$ cat src/rtl/rprime_reader.sv
// Reads lag-windowed r'[0..M] back from scratch memory and streams (hi, lo) pairs downstream.
// Optional r'[0] sign/zero check is compiled in with `define RPRIME_R0_CHECK_EN.
//
// state | meaning
// IDLE  | waiting for start
// READ  | issuing addresses, gated by free output-buffer space
// DRAIN | all reads issued, waiting for the final handshake
// DONE  | one-cycle done pulse, address and index rewound
module rprime_reader #(
  parameter logic [10:0] BASE_ADDR  = 11'd0,
  parameter int          NUM_WORDS  = 11,
  parameter int          FIFO_DEPTH = 2
) (
  input  logic        clk,
  input  logic        reset,
  input  logic        start,
  output logic [10:0] memReadAddr,
  input  logic [31:0] memIn,
  output logic        outValid,
  input  logic        outReady,
  output logic [15:0] rHi,
  output logic [15:0] rLo,
  output logic [3:0]  rIndex,
  output logic        busy,
  output logic        done,
  output logic        r0Bad
);

  typedef enum logic [1:0] {IDLE, READ, DRAIN, DONE} state_t;

  state_t      state, nextState;
  logic [31:0] fifoMem [2];
  logic        wrPtr, rdPtr;
  logic [1:0]  fifoCount;
  logic        inFlight;
  logic [3:0]  issueCount;
  logic        issue, push, pop, lastPop;
  logic [2:0]  committed;

  assign outValid = (fifoCount != 2'd0);
  assign pop      = outValid && outReady;
  assign push     = inFlight;
  assign lastPop  = pop && (rIndex == 4'(NUM_WORDS - 1));
  assign rHi      = fifoMem[rdPtr][31:16];
  assign rLo      = {1'b0, fifoMem[rdPtr][15:1]};
  assign busy     = (state != IDLE);
  assign done     = (state == DONE);

  // Space the buffer will still hold after this cycle's pop; a new issue lands one cycle later.
  assign committed = {1'b0, fifoCount} + {2'b0, inFlight} - {2'b0, pop};

  always_comb begin
    nextState = state;
    issue     = 1'b0;
    case (state)
      IDLE:  if (start) nextState = READ;
      READ: begin
        if (committed < 3'(FIFO_DEPTH)) begin
          issue = 1'b1;
          if (issueCount == 4'(NUM_WORDS - 1)) nextState = DRAIN;
        end
      end
      DRAIN: if (lastPop) nextState = DONE;
      DONE:  nextState = IDLE;
      default: nextState = IDLE;
    endcase
  end

  always_ff @(posedge clk or negedge reset) begin
    if (!reset) begin
      state <= IDLE;
    end else begin
      state <= nextState;
    end
  end

  always_ff @(posedge clk or negedge reset) begin
    if (!reset) begin
      memReadAddr <= BASE_ADDR;
      issueCount  <= 4'd0;
      inFlight    <= 1'b0;
    end else begin
      inFlight <= issue;
      if (issue) begin
        memReadAddr <= memReadAddr + 11'd1;
        issueCount  <= issueCount + 4'd1;
      end
      if (state == DRAIN && lastPop) memReadAddr <= BASE_ADDR;
      if (state == DONE) issueCount <= 4'd0;
    end
  end

  always_ff @(posedge clk or negedge reset) begin
    if (!reset) begin
      fifoMem[0] <= 32'd0;
      fifoMem[1] <= 32'd0;
      wrPtr      <= 1'b0;
      rdPtr      <= 1'b0;
      fifoCount  <= 2'd0;
      rIndex     <= 4'd0;
    end else begin
      if (push) begin
        fifoMem[wrPtr] <= memIn;
        wrPtr          <= ~wrPtr;
      end
      if (pop) begin
        rdPtr  <= ~rdPtr;
        rIndex <= lastPop ? 4'd0 : rIndex + 4'd1;
      end
      case ({push, pop})
        2'b10:   fifoCount <= fifoCount + 2'd1;
        2'b01:   fifoCount <= fifoCount - 2'd1;
        default: fifoCount <= fifoCount;
      endcase
      if (state == DONE) begin
        rIndex <= 4'd0;
        wrPtr  <= 1'b0;
        rdPtr  <= 1'b0;
      end
    end
  end

`ifdef RPRIME_R0_CHECK_EN
  logic r0BadReg;

  // The word landing while exactly one read has been issued is r'[0].
  always_ff @(posedge clk or negedge reset) begin
    if (!reset) begin
      r0BadReg <= 1'b0;
    end else if (state == IDLE && start) begin
      r0BadReg <= 1'b0;
    end else if (push && issueCount == 4'd1) begin
      r0BadReg <= memIn[31] || (memIn == 32'd0);
    end
  end

  assign r0Bad = r0BadReg;
`else
  logic unusedMemLsb;
  assign unusedMemLsb = memIn[0];
  assign r0Bad        = 1'b0;
`endif

endmodule

$ cat config.mk
export PLATFORM = ihp-sg13g2
export DESIGN_NAME = rprime_reader
export DESIGN_NICKNAME = d
export VERILOG_FILES = /design/src/rtl/rprime_reader.sv
export SDC_FILE = /design/constraint.sdc
export NUM_CORES = 1
export LEC_CHECK = 0
export BUFFER_PORTS_ARGS = -buffer_cell sg13g2_buf_2
export CORE_MARGIN = 22
export CORE_UTILIZATION = 55
export CTS_BUF_LIST = sg13g2_buf_8
export DETAILED_ROUTE_END_ITERATION = 6
export MAX_ROUTING_LAYER = Metal4
export PLACE_DENSITY = 0.79
export SLEW_MARGIN = 40
export SYNTH_ARGS = -nofsm -noshare
export SYNTH_HDL_FRONTEND = slang
export SYNTH_SLANG_ARGS = --single-unit
$ cat constraint.sdc
create_clock -name clk -period 2.16 [get_ports clk]
set_input_delay 0.432 -clock clk [delete_from_list [all_inputs] [get_ports clk]]
set_output_delay 0.432 -clock clk [all_outputs]
set_load 0.02 [all_outputs]
Word level (Yosys, flattened, before mapping). Index checks and enable logic that the tools add are counted.

$add $sub $neg: 7. $lt $le $gt $ge: 4. Equal/unequal tests: 11. Mux-type cells: 25. Bitwise operators: 4. Reduce and logical (&&, ||, !) cells: 13.

Operators with widths (count): two-way mux 32 bit (4); bitwise mux 64 bit (1); demux 32 bit (select 1 bit) (1); two-way mux 11 bit (2); two-way mux 4 bit (5); nonzero test 2 bit (7); adder 11 x 1 -> 11 bit, second input constant (1); adder 4 x 1 -> 4 bit, second input constant (2); equality test 4 bit, second input constant (2); two-way mux 2 bit (4); inequality test 2 bit, second input constant (4); case mux 2 bit (4 select lines) (1); equality test 2 bit, second input constant (3); two-way mux 1 bit (6); equality test 2 x 1 -> 1 bit, second input constant (2); greater-or-equal comparator 2 bit, second input constant (2); logical AND 1 bit (4); inverter 1 -> 2 bit (2); case mux 2 bit (2 select lines) (1); AND reduction 4 bit (1); adder 2 x 1 -> 3 bit (1); less-than comparator 3 x 2 -> 1 bit, second input constant (1); subtractor 3 x 1 -> 3 bit (1); adder 2 x 1 -> 2 bit, second input constant (1); other kinds (4) (5).

Bits in registers: 90. Input bits: 36. Output and inout port bits: 51. Word-level logic and storage cells: 74.

Logic depth before layout (Yosys ltp). Gate-level depths: netlist (run 1).

Word-level depth: 8. Gate-level depth with buffers: 6. Gate-level depth less buffers: 4.

Worst setup path after synthesis (run 1). OpenSTA, ideal clock, no wires.

Kind: input to register. Start point: in outReady. End point: reg memReadAddr[6]. Setup time: 122 ps. Arrival time: 1156 ps. Data required time: 2038 ps. Path slack: 882 ps. Cell stages on the path: 6. Path buffers: 2. Path through: o21ai_1 > buf_4 > nor4_2 > buf_8 > nor2_1 > mux2_1.

Longest elaborated chain between the ends: 6. Elaborated cells between the ends (all ways): 9. Classes of those cells: 1 x add/sub; 1 x order compare; 3 x mux; 4 x reduce/logical.

Ends and longest elaborated chain: start, declared (RTL line 20) `input logic outReady,`; logical AND 1 bit (*) (RTL line 41) `assign pop = outValid && outReady;`; subtractor 3 x 1 -> 3 bit (RTL line 50) `assign committed = {1'b0, fifoCount} + {2'b0, inFlight} - {2'b0, pop};`; less-than comparator 3 x 2 -> 1 bit (RTL line 58) `if (committed < 3'(FIFO_DEPTH)) begin`; two-way mux 1 bit (RTL line 58); two-way mux 1 bit (RTL line 55) `case (state)`; nonzero test 2 bit (no source line); end signal, assigned (RTL line 85) `memReadAddr <= memReadAddr + 11'd1;`; end, declared (RTL line 17) `output logic [10:0] memReadAddr,`.

Mark *: on every way between the ends. The rest lies on a longest branch, timed or not. A chain may end at the register's enable or synchronous reset.

Final worst setup path (run 1).
Start point: reg rdPtr. End point: out rHi[6].

Longest elaborated chain between the ends: 4.

Ends and longest elaborated chain: start, declared (RTL line 33) `logic wrPtr, rdPtr;`; start signal, assigned (RTL line 107) `rdPtr <= ~rdPtr;`; inverter 1 -> 2 bit (implied by the code) (RTL line 44) `assign rHi = fifoMem[rdPtr][31:16];`; two-way mux 32 bit (3 in a row); end, declared (RTL line 21) `output logic [15:0] rHi,`.

No other way between the ends. The select of a mux whose other input is x is not followed.

==> run metrics, run 1 <==
DR pass1 iterations 4; failing checks fanout limit; Post-Syn Area 0.00740 mm2; vias in the first global route 3008; outcome complete, but fails checks; Post-Syn Area per Cell between 20 and 25 um2; class of the worst hold path flop to flop; share of cells above drive strength 1 0.230; final cycle utilization of the critical path 0.724; P per Cell Area between 800 and 900 mW/mm2; Pleak about 340 nW; Worst Path Arrival 1.13 ns; Filler cells between 600 and 700; Design Area, Final about 0.0087 mm2; Seq/Total Area, Yosys 0.582; Core Box Area 0.0131 mm2; Commonest cells post-synth 106 x mux2_1, 88 x dfrbpq_1, 17 x nor2_1; Die X 160 um; CTS tree built; Tmin final between 1.5 and 2 ns; Post-CTS Setup Repair Bufs 0; critical path's top delay family buffers and inverters; measured slew at the worst slew-check pin ~0.35 ns; worst-path cell chain buf_1 > buf_1 > mux2_1 > buf_2; RSZ-0062 raised after global routing no; Final Max Tran Viols 0; Yosys warning count 1; reg2reg setup slack a little over 0.8 ns; tap cells 0; Layout area overhead 17.4%; Area contributors post-synth dfrbpq_1 58%, mux2_1 26%, nor2_1 1.7%, buf_1 1.4%, nor2b_1 1.2%; most frequent cell after synthesis mux2_1; Buf/Inv on CP 3; crit path kind flop to output port; CP Launch Type flop; CTS Hold Bufs 0; PostCTS Resize Cnt 0; drt wl/cell about 29 um; DR vias 2663; Post-Synthesis Cells 321; Detail Placement HPWL approximately 9800 um; vias per cell between 5 and 6; Crit path required time between 1.5 and 2 ns; drt first-iter violations roughly 110; htree depth 4; VDD IR-drop max 7.38 mV; skew final about 0.0055 ns; grt ovf 0; # diodes 0; CTS root buf buf_8; fin nets between 400 and 500; Routed WL roughly 13000 um; pre-CTS setup slack roughly 0.66 ns; Slew headroom 0.862; global-route wire length before repair 20200 um; Clock Tree Buf Depth 2; Fin. Hold Viols 0; max-fanout violation count 1; final setup margin 0.596 ns; Worst-path clk slew roughly 0.030 ns; multi-input combinational cell area 0.00285 mm2; maximum net fanout on the critical path 6; largest area contributor in the netlist dfrbpq_1; Die Y between 150 and 200 um; GP Congestion around 0.7; Main synth FF type dfrbpq_1; CP most frequent cell buf_1; largest net degree at the start of global routing 17; row cnt 30; # DRC 0; DRT antenna net count 0; max incr delay on CP between 0.2 and 0.25 ns; Initial Util 0.564; Reg area 0.00431 mm2; DP Area approximately 0.0082 mm2; Setup TNS Final 0 ns; Synth cell types 29; dpl cells ~420; Die ar. between 0.02 and 0.03 mm2; initial antenna violation count 0; Worst-Skew Late Latency about 0.23 ns; top-area cell type share of the netlist area 0.582; flops & latches, synth about 90; Total GRT Usage 0.0974; Final setup viols 0; io pins 87; max-cap check violation count 0; fin cells 447; CP endpoint kind output port; fmax roughly 640 MHz; CTS Buf Count 17; worst-path cell with the longest stage delay dfrbpq_1; Sink Count 88; IO buf count between 80 and 90
-- routing by layer --
metal | up-vias | global-route usage | wire length [um] | share of wire
Metal1 | 1451 | - | - | -
Metal3 | 14 | 0.112 | 5740 | 0.45
Metal4 | 0 | 0 | 56 | 0.0044
Metal2 | 1198 | 0.176 | 7050 | 0.55
Metal5 | - | - | 0 | 0
-- layout by cell type, fill, tap and decap left out, types with 3 or more instances in the layout --
cell,count
buf_8,17
nor4_1,8
nand4_1,6
nand2b_1,4
and2_1,3
mux2_1,106
dfrbpq_1,88
nor2b_1,10
buf_2,83
nand3_1,7
xnor2_1,3
nor3_1,4
a21oi_1,9
o21ai_1,8
inv_1,18
nand2_1,7
nor2_1,17
buf_1,36
-- layout make-up --
cell class / instances / area share
flip-flops and latches: 88 / 0.496
multi-input cells: 203 / 0.328
repair buffers: 119 / 0.117
clock buffers: 17 / 0.0461
inverters: 10 / 0.00626
clock inverters: 8 / 0.00501
tie cells: 2 / 0.00167
-- path summary, 6_finish.rpt --
kind	depth (start not counted)	to	startpoint
hold / removal	1	fifoMem[29]	fifoMem[29]
hold reg to reg	1	fifoMem[29]	fifoMem[29]
max in group asynchronous	3	fifoMem[57]	reset
setup / recovery	4	rHi[6]	rdPtr
setup reg to reg	5	memReadAddr[10]	inFlight
min in group asynchronous	1	memReadAddr[0]	reset
-- power by group --
| part | switching [mW] | internal [mW] | total, mW |
|---|---|---|---|
| clock network | 0.402 | 0.584 | 0.986 |
| registers | 0.329 | 3.31 | 3.64 |
| logic | 1.17 | 1.36 | 2.53 |
-- kinds of logic (layout without fill, tap and decap cells) --
group,after synthesis,count (layout),share of synthesized area
AO/OA/AOI/OAI,19,19,0.0243
XOR/XNOR,5,5,0.00980
buffers and inverters,29,154,0.0314
flip-flops,88,88,0.582
multiplexers,106,106,0.260
other,1,2,0.000980
AND/OR/NAND/NOR,73,73,0.0914
-- metrics by stage --
step | hold WS (ns) | total power [mW] | utilization
after floorplan | 0.299 | 5.40 | -
after global placement | 0.308 | 6.14 | 0.629
after detailed placement | 0.310 | 6.22 | 0.629
after CTS | 0.319 | 7.24 | 0.663
after global routing | 0.322 | 7.53 | 0.663
final | 0.316 | 7.16 | 0.663
-- flip-flops by register name, indices dropped and copies added (netlist names) --
signal / count
memReadAddr: 11
fifoMem: 62
rIndex: 4
fifoCount: 2
wrPtr: 1
state: 2
rdPtr: 1
issueCount: 4
inFlight: 1
Note: power is estimated with default switching activity, not from simulation.
==> run 2, diff against run 1 <==
- CORE_UTILIZATION: 55 -> 51
- PLACE_DENSITY: 0.79 -> 0.76
- clock period: 2.16 -> 1.4 ns (I/O delays scaled with it)
==> run metrics, run 2 (same netlist as run 1, synthesis figures left out) <==
CTS Buf Count 17 (unchanged); # diodes 0 (unchanged); CP Launch Type flop; DR pass1 iterations 6 (+2); htree depth 4 (unchanged); global-route wire length before repair 20600 um (+2.3%); Hold Path Origin memIn[20]; sw frac 0.266 (about the same); Total GRT Usage 0.0940 (-0.00341); maximum net fanout on the critical path 8 (+2); CTS tree built; Fin. Hold Viols 0 (unchanged); PostCTS Resize Cnt 0 (unchanged); final cycle utilization of the critical path 0.920; crit path to rHi[11]; fin nets 483 (+1.3%); reg2reg setup slack 0.18 ns (-0.64 ns); drt wl/cell 28.5 um (-0.80%); initial antenna violation count 0 (unchanged); dpl cells 428 (+1.4%); GP Congestion 0.654 (-4.0%); Sink Count 88 (unchanged); Die ar. 0.0271 mm2 (+5.7%); clock power share 0.137 (about the same); io pins 87 (unchanged); Core Box Area 0.0141 mm2 (+7.2%); DR vias 2781 (+4.4%); IO buf count 83 (unchanged); RSZ-0062 raised after global routing no; measured slew at the worst slew-check pin 0.330 ns (-0.0169 ns); Metal4 wire len 120 um (+110%); max FFs per register 62 (unchanged); grt ovf 0 (unchanged); Die Y 164 um (+2.8%); Worst-Skew Late Latency 0.22 ns (about the same); tap cells 0 (unchanged); most frequent cells in the layout 106 x mux2_1, 87 x dfrbpq_1, 86 x buf_2; failing checks fanout limit; Internal 8.18 mW (+56%); fin cells 453 (+1.3%); Crit path required time 1.12 ns (-0.61 ns); largest net degree at the start of global routing 17 (unchanged); Final setup viols 0 (unchanged); share of cells above drive strength 1 0.243 (+0.0124); Critical Path Start rdPtr; max-fanout violation count 1 (unchanged); Worst Path Arrival 1.01 ns (-0.12 ns); RR Endpoint memReadAddr[3]; Filler cells 685 (+12%); DRT antenna net count 0 (unchanged); skew final 0.00258 ns (-0.00294 ns); Total Power 11.2 mW (+56%); Core Util, Final 0.625 (-0.0380); Detail Placement HPWL 9950 um (+1.3%); biggest regs fifoMem: 62 flops, memReadAddr: 11 flops; Post-CTS Setup Repair Bufs 0 (unchanged); Worst-path clk slew 0.03 ns (about the same); Setup TNS Final 0 ns (unchanged); combinational share of power 0.359 (+0.005); row cnt 31 (+3.3%); vias per cell 6.14 (+3.0%); Most flops, register fifoMem; class of the worst hold path input pin to flop; Seq pwr share 0.505 (-0.003); wire length on Metal3 5940 um (+3.5%); Routed WL 12900 um (+0.53%); Pleak 392 nW (+16%); Tmin final 1.29 ns; CTS root buf buf_8; WL Metal2 6850 um (-2.8%); vias in the first global route 3151 (+4.8%); outcome complete, but fails checks; Slew headroom 0.868 (+0.00673); Initial Util 0.526 (-0.0379); Clock Tree Buf Depth 2 (unchanged); hold slack 0.253 ns (-0.0638 ns); CP endpoint kind output port; fmax around 780 MHz; Layout area overhead 18.6%; Final Max Tran Viols 0 (unchanged); # DRC 0 (unchanged); P per Cell Area 1270 mW/mm2 (+54%); switching power 2.97 mW (+56%); VDD IR-drop max 18.7 mV (+150%); drt first-iter violations 153 (+46%); crit path kind flop to output port; most common cell after layout, fill and taps aside mux2_1; Die X 164 um (+2.8%); Worst Reg2Reg Path Length in Cells 5 (unchanged); FF-to-FF Start inFlight; CTS Hold Bufs 0 (unchanged); max-cap check violation count 0 (unchanged)
[run 2: cell type report]
| cell class | count | area [um2] | share of cell area |
|---|---|---|---|
| Clock buffer | 17 | 401 | 0.0457 |
| Inverter | 10 | 54.4 | 0.00620 |
| Timing Repair Buffer | 125 | 1100 | 0.126 |
| Multi-Input combinational cell | 203 | 2850 | 0.325 |
| Sequential cell | 88 | 4310 | 0.491 |
| Clock inverter | 8 | 43.5 | 0.00496 |
| Tie cell | 2 | 14.5 | 0.00165 |
[run 2: layer usage]
layer | vias to the layer above | global-route usage | share of wire
Metal1 | 1466 | - | -
Metal2 | 1286 | 0.167 | 0.53
Metal3 | 29 | 0.110 | 0.46
Metal4 | 0 | 0 | 0.0093
Metal5 | - | - | 0
[run 2: metrics by stage]
step,area [um2],setup slack (ns)
3_5_place_dp,8340,0.177
2_1_floorplan,7410,0.274
4_1_cts,8780,0.0188
6_report,8780,0.111
3_3_place_gp,8340,0.241
5_1_grt,8780,0.0360
[run 2: critical path: stages (launching register included)]
cell      delay (ns)
dfrbpq_2        0.23
buf_1           0.24
mux2_1          0.22
buf_2           0.10
[run 2: worst min path at each step]
stage / end / slack [ns] / depth (start not counted)
after floorplan: fifoMem[33] / 0.30 / 1
after global placement: fifoMem[59] / 0.31 / 1
after detailed placement: fifoMem[38] / 0.31 / 1
after CTS: fifoMem[41] / 0.23 / 2
after global routing: fifoMem[9] / 0.23 / 2
final: fifoMem[52] / 0.25 / 2
[run 2: power by group through the flow]
stage / sequential (mW) / combinational, mW / clock [mW]
detailed placement: 5.65 / 4.04 / 0
finish: 5.63 / 4.00 / 1.52
global placement: 5.59 / 3.98 / 0
floorplan: 5.57 / 2.76 / 0
CTS: 5.63 / 4.08 / 1.56
global route: 5.74 / 4.35 / 1.64
==> run 3, diff against run 2 <==
- ABC_AREA: not set -> 1
- PLACE_DENSITY: 0.76 -> 0.77
- SKIP_CTS_REPAIR_TIMING: not set -> 1
==> run metrics, run 3 <==
outcome complete, but fails checks; failing checks fanout limit; Fin. Hold Viols 0 (unchanged); Die ar. 0.0267 mm2 (-1.5%); crit path kind flop to output port; final cycle utilization of the critical path 0.923 (+0.00284); combinational share of power 0.333 (-0.026); DR pass1 iterations 4 (-2); Metal4 wire len 171 um (+43%); initial antenna violation count 0 (unchanged); switching power 3.11 mW (+4.6%); Metal2 Track Usage GR 0.173 (+0.00535); Seq pwr share 0.523 (+0.018); Final setup viols 0 (unchanged); Detail Placement HPWL 10400 um (+4.1%); Internal 7.50 mW (-8.3%); P per Cell Area 1220 mW/mm2 (-4.0%); Die Y 163 um (-0.74%); Die X 163 um (-0.74%); share of cells above drive strength 1 0.220 (-0.0232); Main synth FF type dfrbpq_1; htree depth 4 (unchanged); flops & latches, synth 88 (unchanged); Synth cell types 26 (-10%); vias per cell 5.71 (-7.0%); Seq/Total Area, Yosys 0.594 (+0.0119); max FFs per register 62 (unchanged); Crit path required time 1.12 ns (about the same); largest area contributor in the netlist dfrbpq_1; sw frac 0.293 (+0.0265); RSZ-0062 raised after global routing no; Filler cells 706 (+3.1%); GP Congestion 0.651 (-0.53%); max incr delay on CP 0.28 ns (+0.04 ns); Post-Syn Area 0.00725 mm2 (-2.0%); Most Crowded Layer GR Metal2; class of the worst hold path input pin to flop; Area contributors post-synth dfrbpq_1 59%, o21ai_1 9.4%, nand2_1 8.1%, mux2_1 7.8%, inv_1 3.7%; Yosys warning count 1 (unchanged); measured slew at the worst slew-check pin 0.252 ns (-0.0777 ns); top-area cell type share of the netlist area 0.594 (+0.0119); Reg area 0.00431 mm2 (about the same); # DRC 0 (unchanged); clock power share 0.144 (+0.007); wire length on Metal3 6040 um (+1.7%); skew final 0.00375 ns (+0.00117 ns); vias in the first global route 3374 (+7.1%); Core Box Area 0.0139 mm2 (-0.80%); Layout area overhead 20.0%; CP most frequent cell buf_2; maximum net fanout on the critical path 7 (-1); IO buf count 83 (unchanged); most frequent cell after synthesis dfrbpq_1; Commonest cells post-synth 88 x dfrbpq_1, 81 x nand2_1, 75 x o21ai_1; Core Util, Final 0.624 (about the same); Most flops, register fifoMem; CP endpoint kind output port; worst-path cell chain buf_2 > mux2_1 > buf_2; Routed WL 13200 um (+2.3%); DRT antenna net count 0 (unchanged); multi-input combinational cell area 0.00248 mm2 (-13%); CTS root buf buf_8; CP Launch Type flop; Final Max Tran Viols 0 (unchanged); CTS Buf Count 17 (unchanged); io pins 87 (unchanged); Worst-Skew Late Latency 0.23 ns (about the same); Post-Synthesis Cells 416 (+30%); Worst Path Arrival 1.01 ns (about the same); Total GRT Usage 0.0974 (+0.00339); Metal4 Usage GRT 0 (unchanged); most frequent cells in the layout 88 x dfrbpq_1, 88 x buf_2, 81 x nand2_1; DP Area 0.00825 mm2 (-1.0%); drt first-iter violations 143 (-6.5%); CTS tree built; Design Area, Final 0.00870 mm2 (-0.89%); Post-Syn Area per Cell 17.4 um2 (-24%); fmax 774 MHz (-0.31%); Total Power 10.6 mW (-4.9%); fin nets 581 (+20%); Sink Count 88 (unchanged); Worst-path clk slew 0.03 ns (about the same); Metal3 Usage GRT 0.114 (+0.00448); Tmin final 1.29 ns (+0.00398 ns); global-route wire length before repair 21100 um (+2.1%); Clock Tree Buf Depth 2 (unchanged); row cnt 31 (unchanged); Pleak 385 nW (-1.7%); drt wl/cell 24.0 um (-16%); max-cap check violation count 0 (unchanged); Initial Util 0.520 (-0.00642); max-fanout violation count 1 (unchanged); biggest regs fifoMem: 62 flops, memReadAddr: 11 flops; Slew headroom 0.899 (+0.0310); worst-path cell with the longest stage delay dfrbpq_1; grt ovf 0 (unchanged); WL Metal2 7000 um (+2.2%); largest net degree at the start of global routing 17 (unchanged); DR vias 3145 (+13%); VDD IR-drop max 11.1 mV (-41%); tap cells 0 (unchanged); # diodes 0 (unchanged)
## run 3: cell families after synthesis
group | count (synthesis) | synth area share
AND/OR/NAND/NOR | 136 | 0.152
multiplexers | 31 | 0.0775
XOR/XNOR | 5 | 0.0100
buffers and inverters | 74 | 0.0633
other | 1 | 0.00100
flip-flops | 88 | 0.594
AO/OA/AOI/OAI | 81 | 0.102
## run 3: metrics by stage
stage	instances	setup WS, ns	setup TNS, ns	hold WS (ns)
global placement	526	0.191	0	0.277
floorplan	417	0.330	0	0.268
CTS	551	-0.00296	-0.00296	0.230
finish	551	0.107	0	0.246
global route	551	0.0186	0	0.225
detailed placement	526	0.155	0	0.282
## run 3: final timing paths
check,from,slack (ns),cells after the start,endpoint
worst max-delay path,rdPtr,0.11,3,rHi[5]
min in group asynchronous,reset,0.32,1,rIndex[0]
worst max register to register,fifoCount[1],0.19,10,memReadAddr[10]
worst min-delay path,memIn[17],0.25,3,fifoMem[49]
max in group asynchronous,reset,0.66,3,fifoMem[38]
worst min register to register,fifoMem[39],0.29,2,fifoMem[39]
## run 3: power groups by stage
stage / Sequential (mW) / Combinational, mW / Clock, mW
finish: 5.55 / 3.53 / 1.53
global route: 5.65 / 3.90 / 1.67
CTS: 5.55 / 3.56 / 1.57
detailed placement: 5.59 / 3.53 / 0
global placement: 5.53 / 3.43 / 0
floorplan: 5.53 / 2.23 / 0
## run 3: cell type report
class / instances / share of cell area
inverters: 53 / 0.0344
repair buffers: 130 / 0.133
clock inverters: 8 / 0.00500
flip-flops and latches: 88 / 0.495
tie cells: 2 / 0.00167
clock buffers: 17 / 0.0461
multi-input cells: 253 / 0.285
## run 3: critical path, delay by kind of cell, from the launching register on
kind                   cells  cell delay (ns)
multiplexers               1             0.20
buffers and inverters      2             0.31
flip-flops                 1             0.28
## run 3: routing by layer
metal,vias up,part of all wire
Metal1,1692,-
Metal2,1405,0.53
Metal3,48,0.46
Metal4,0,0.013
Metal5,-,0
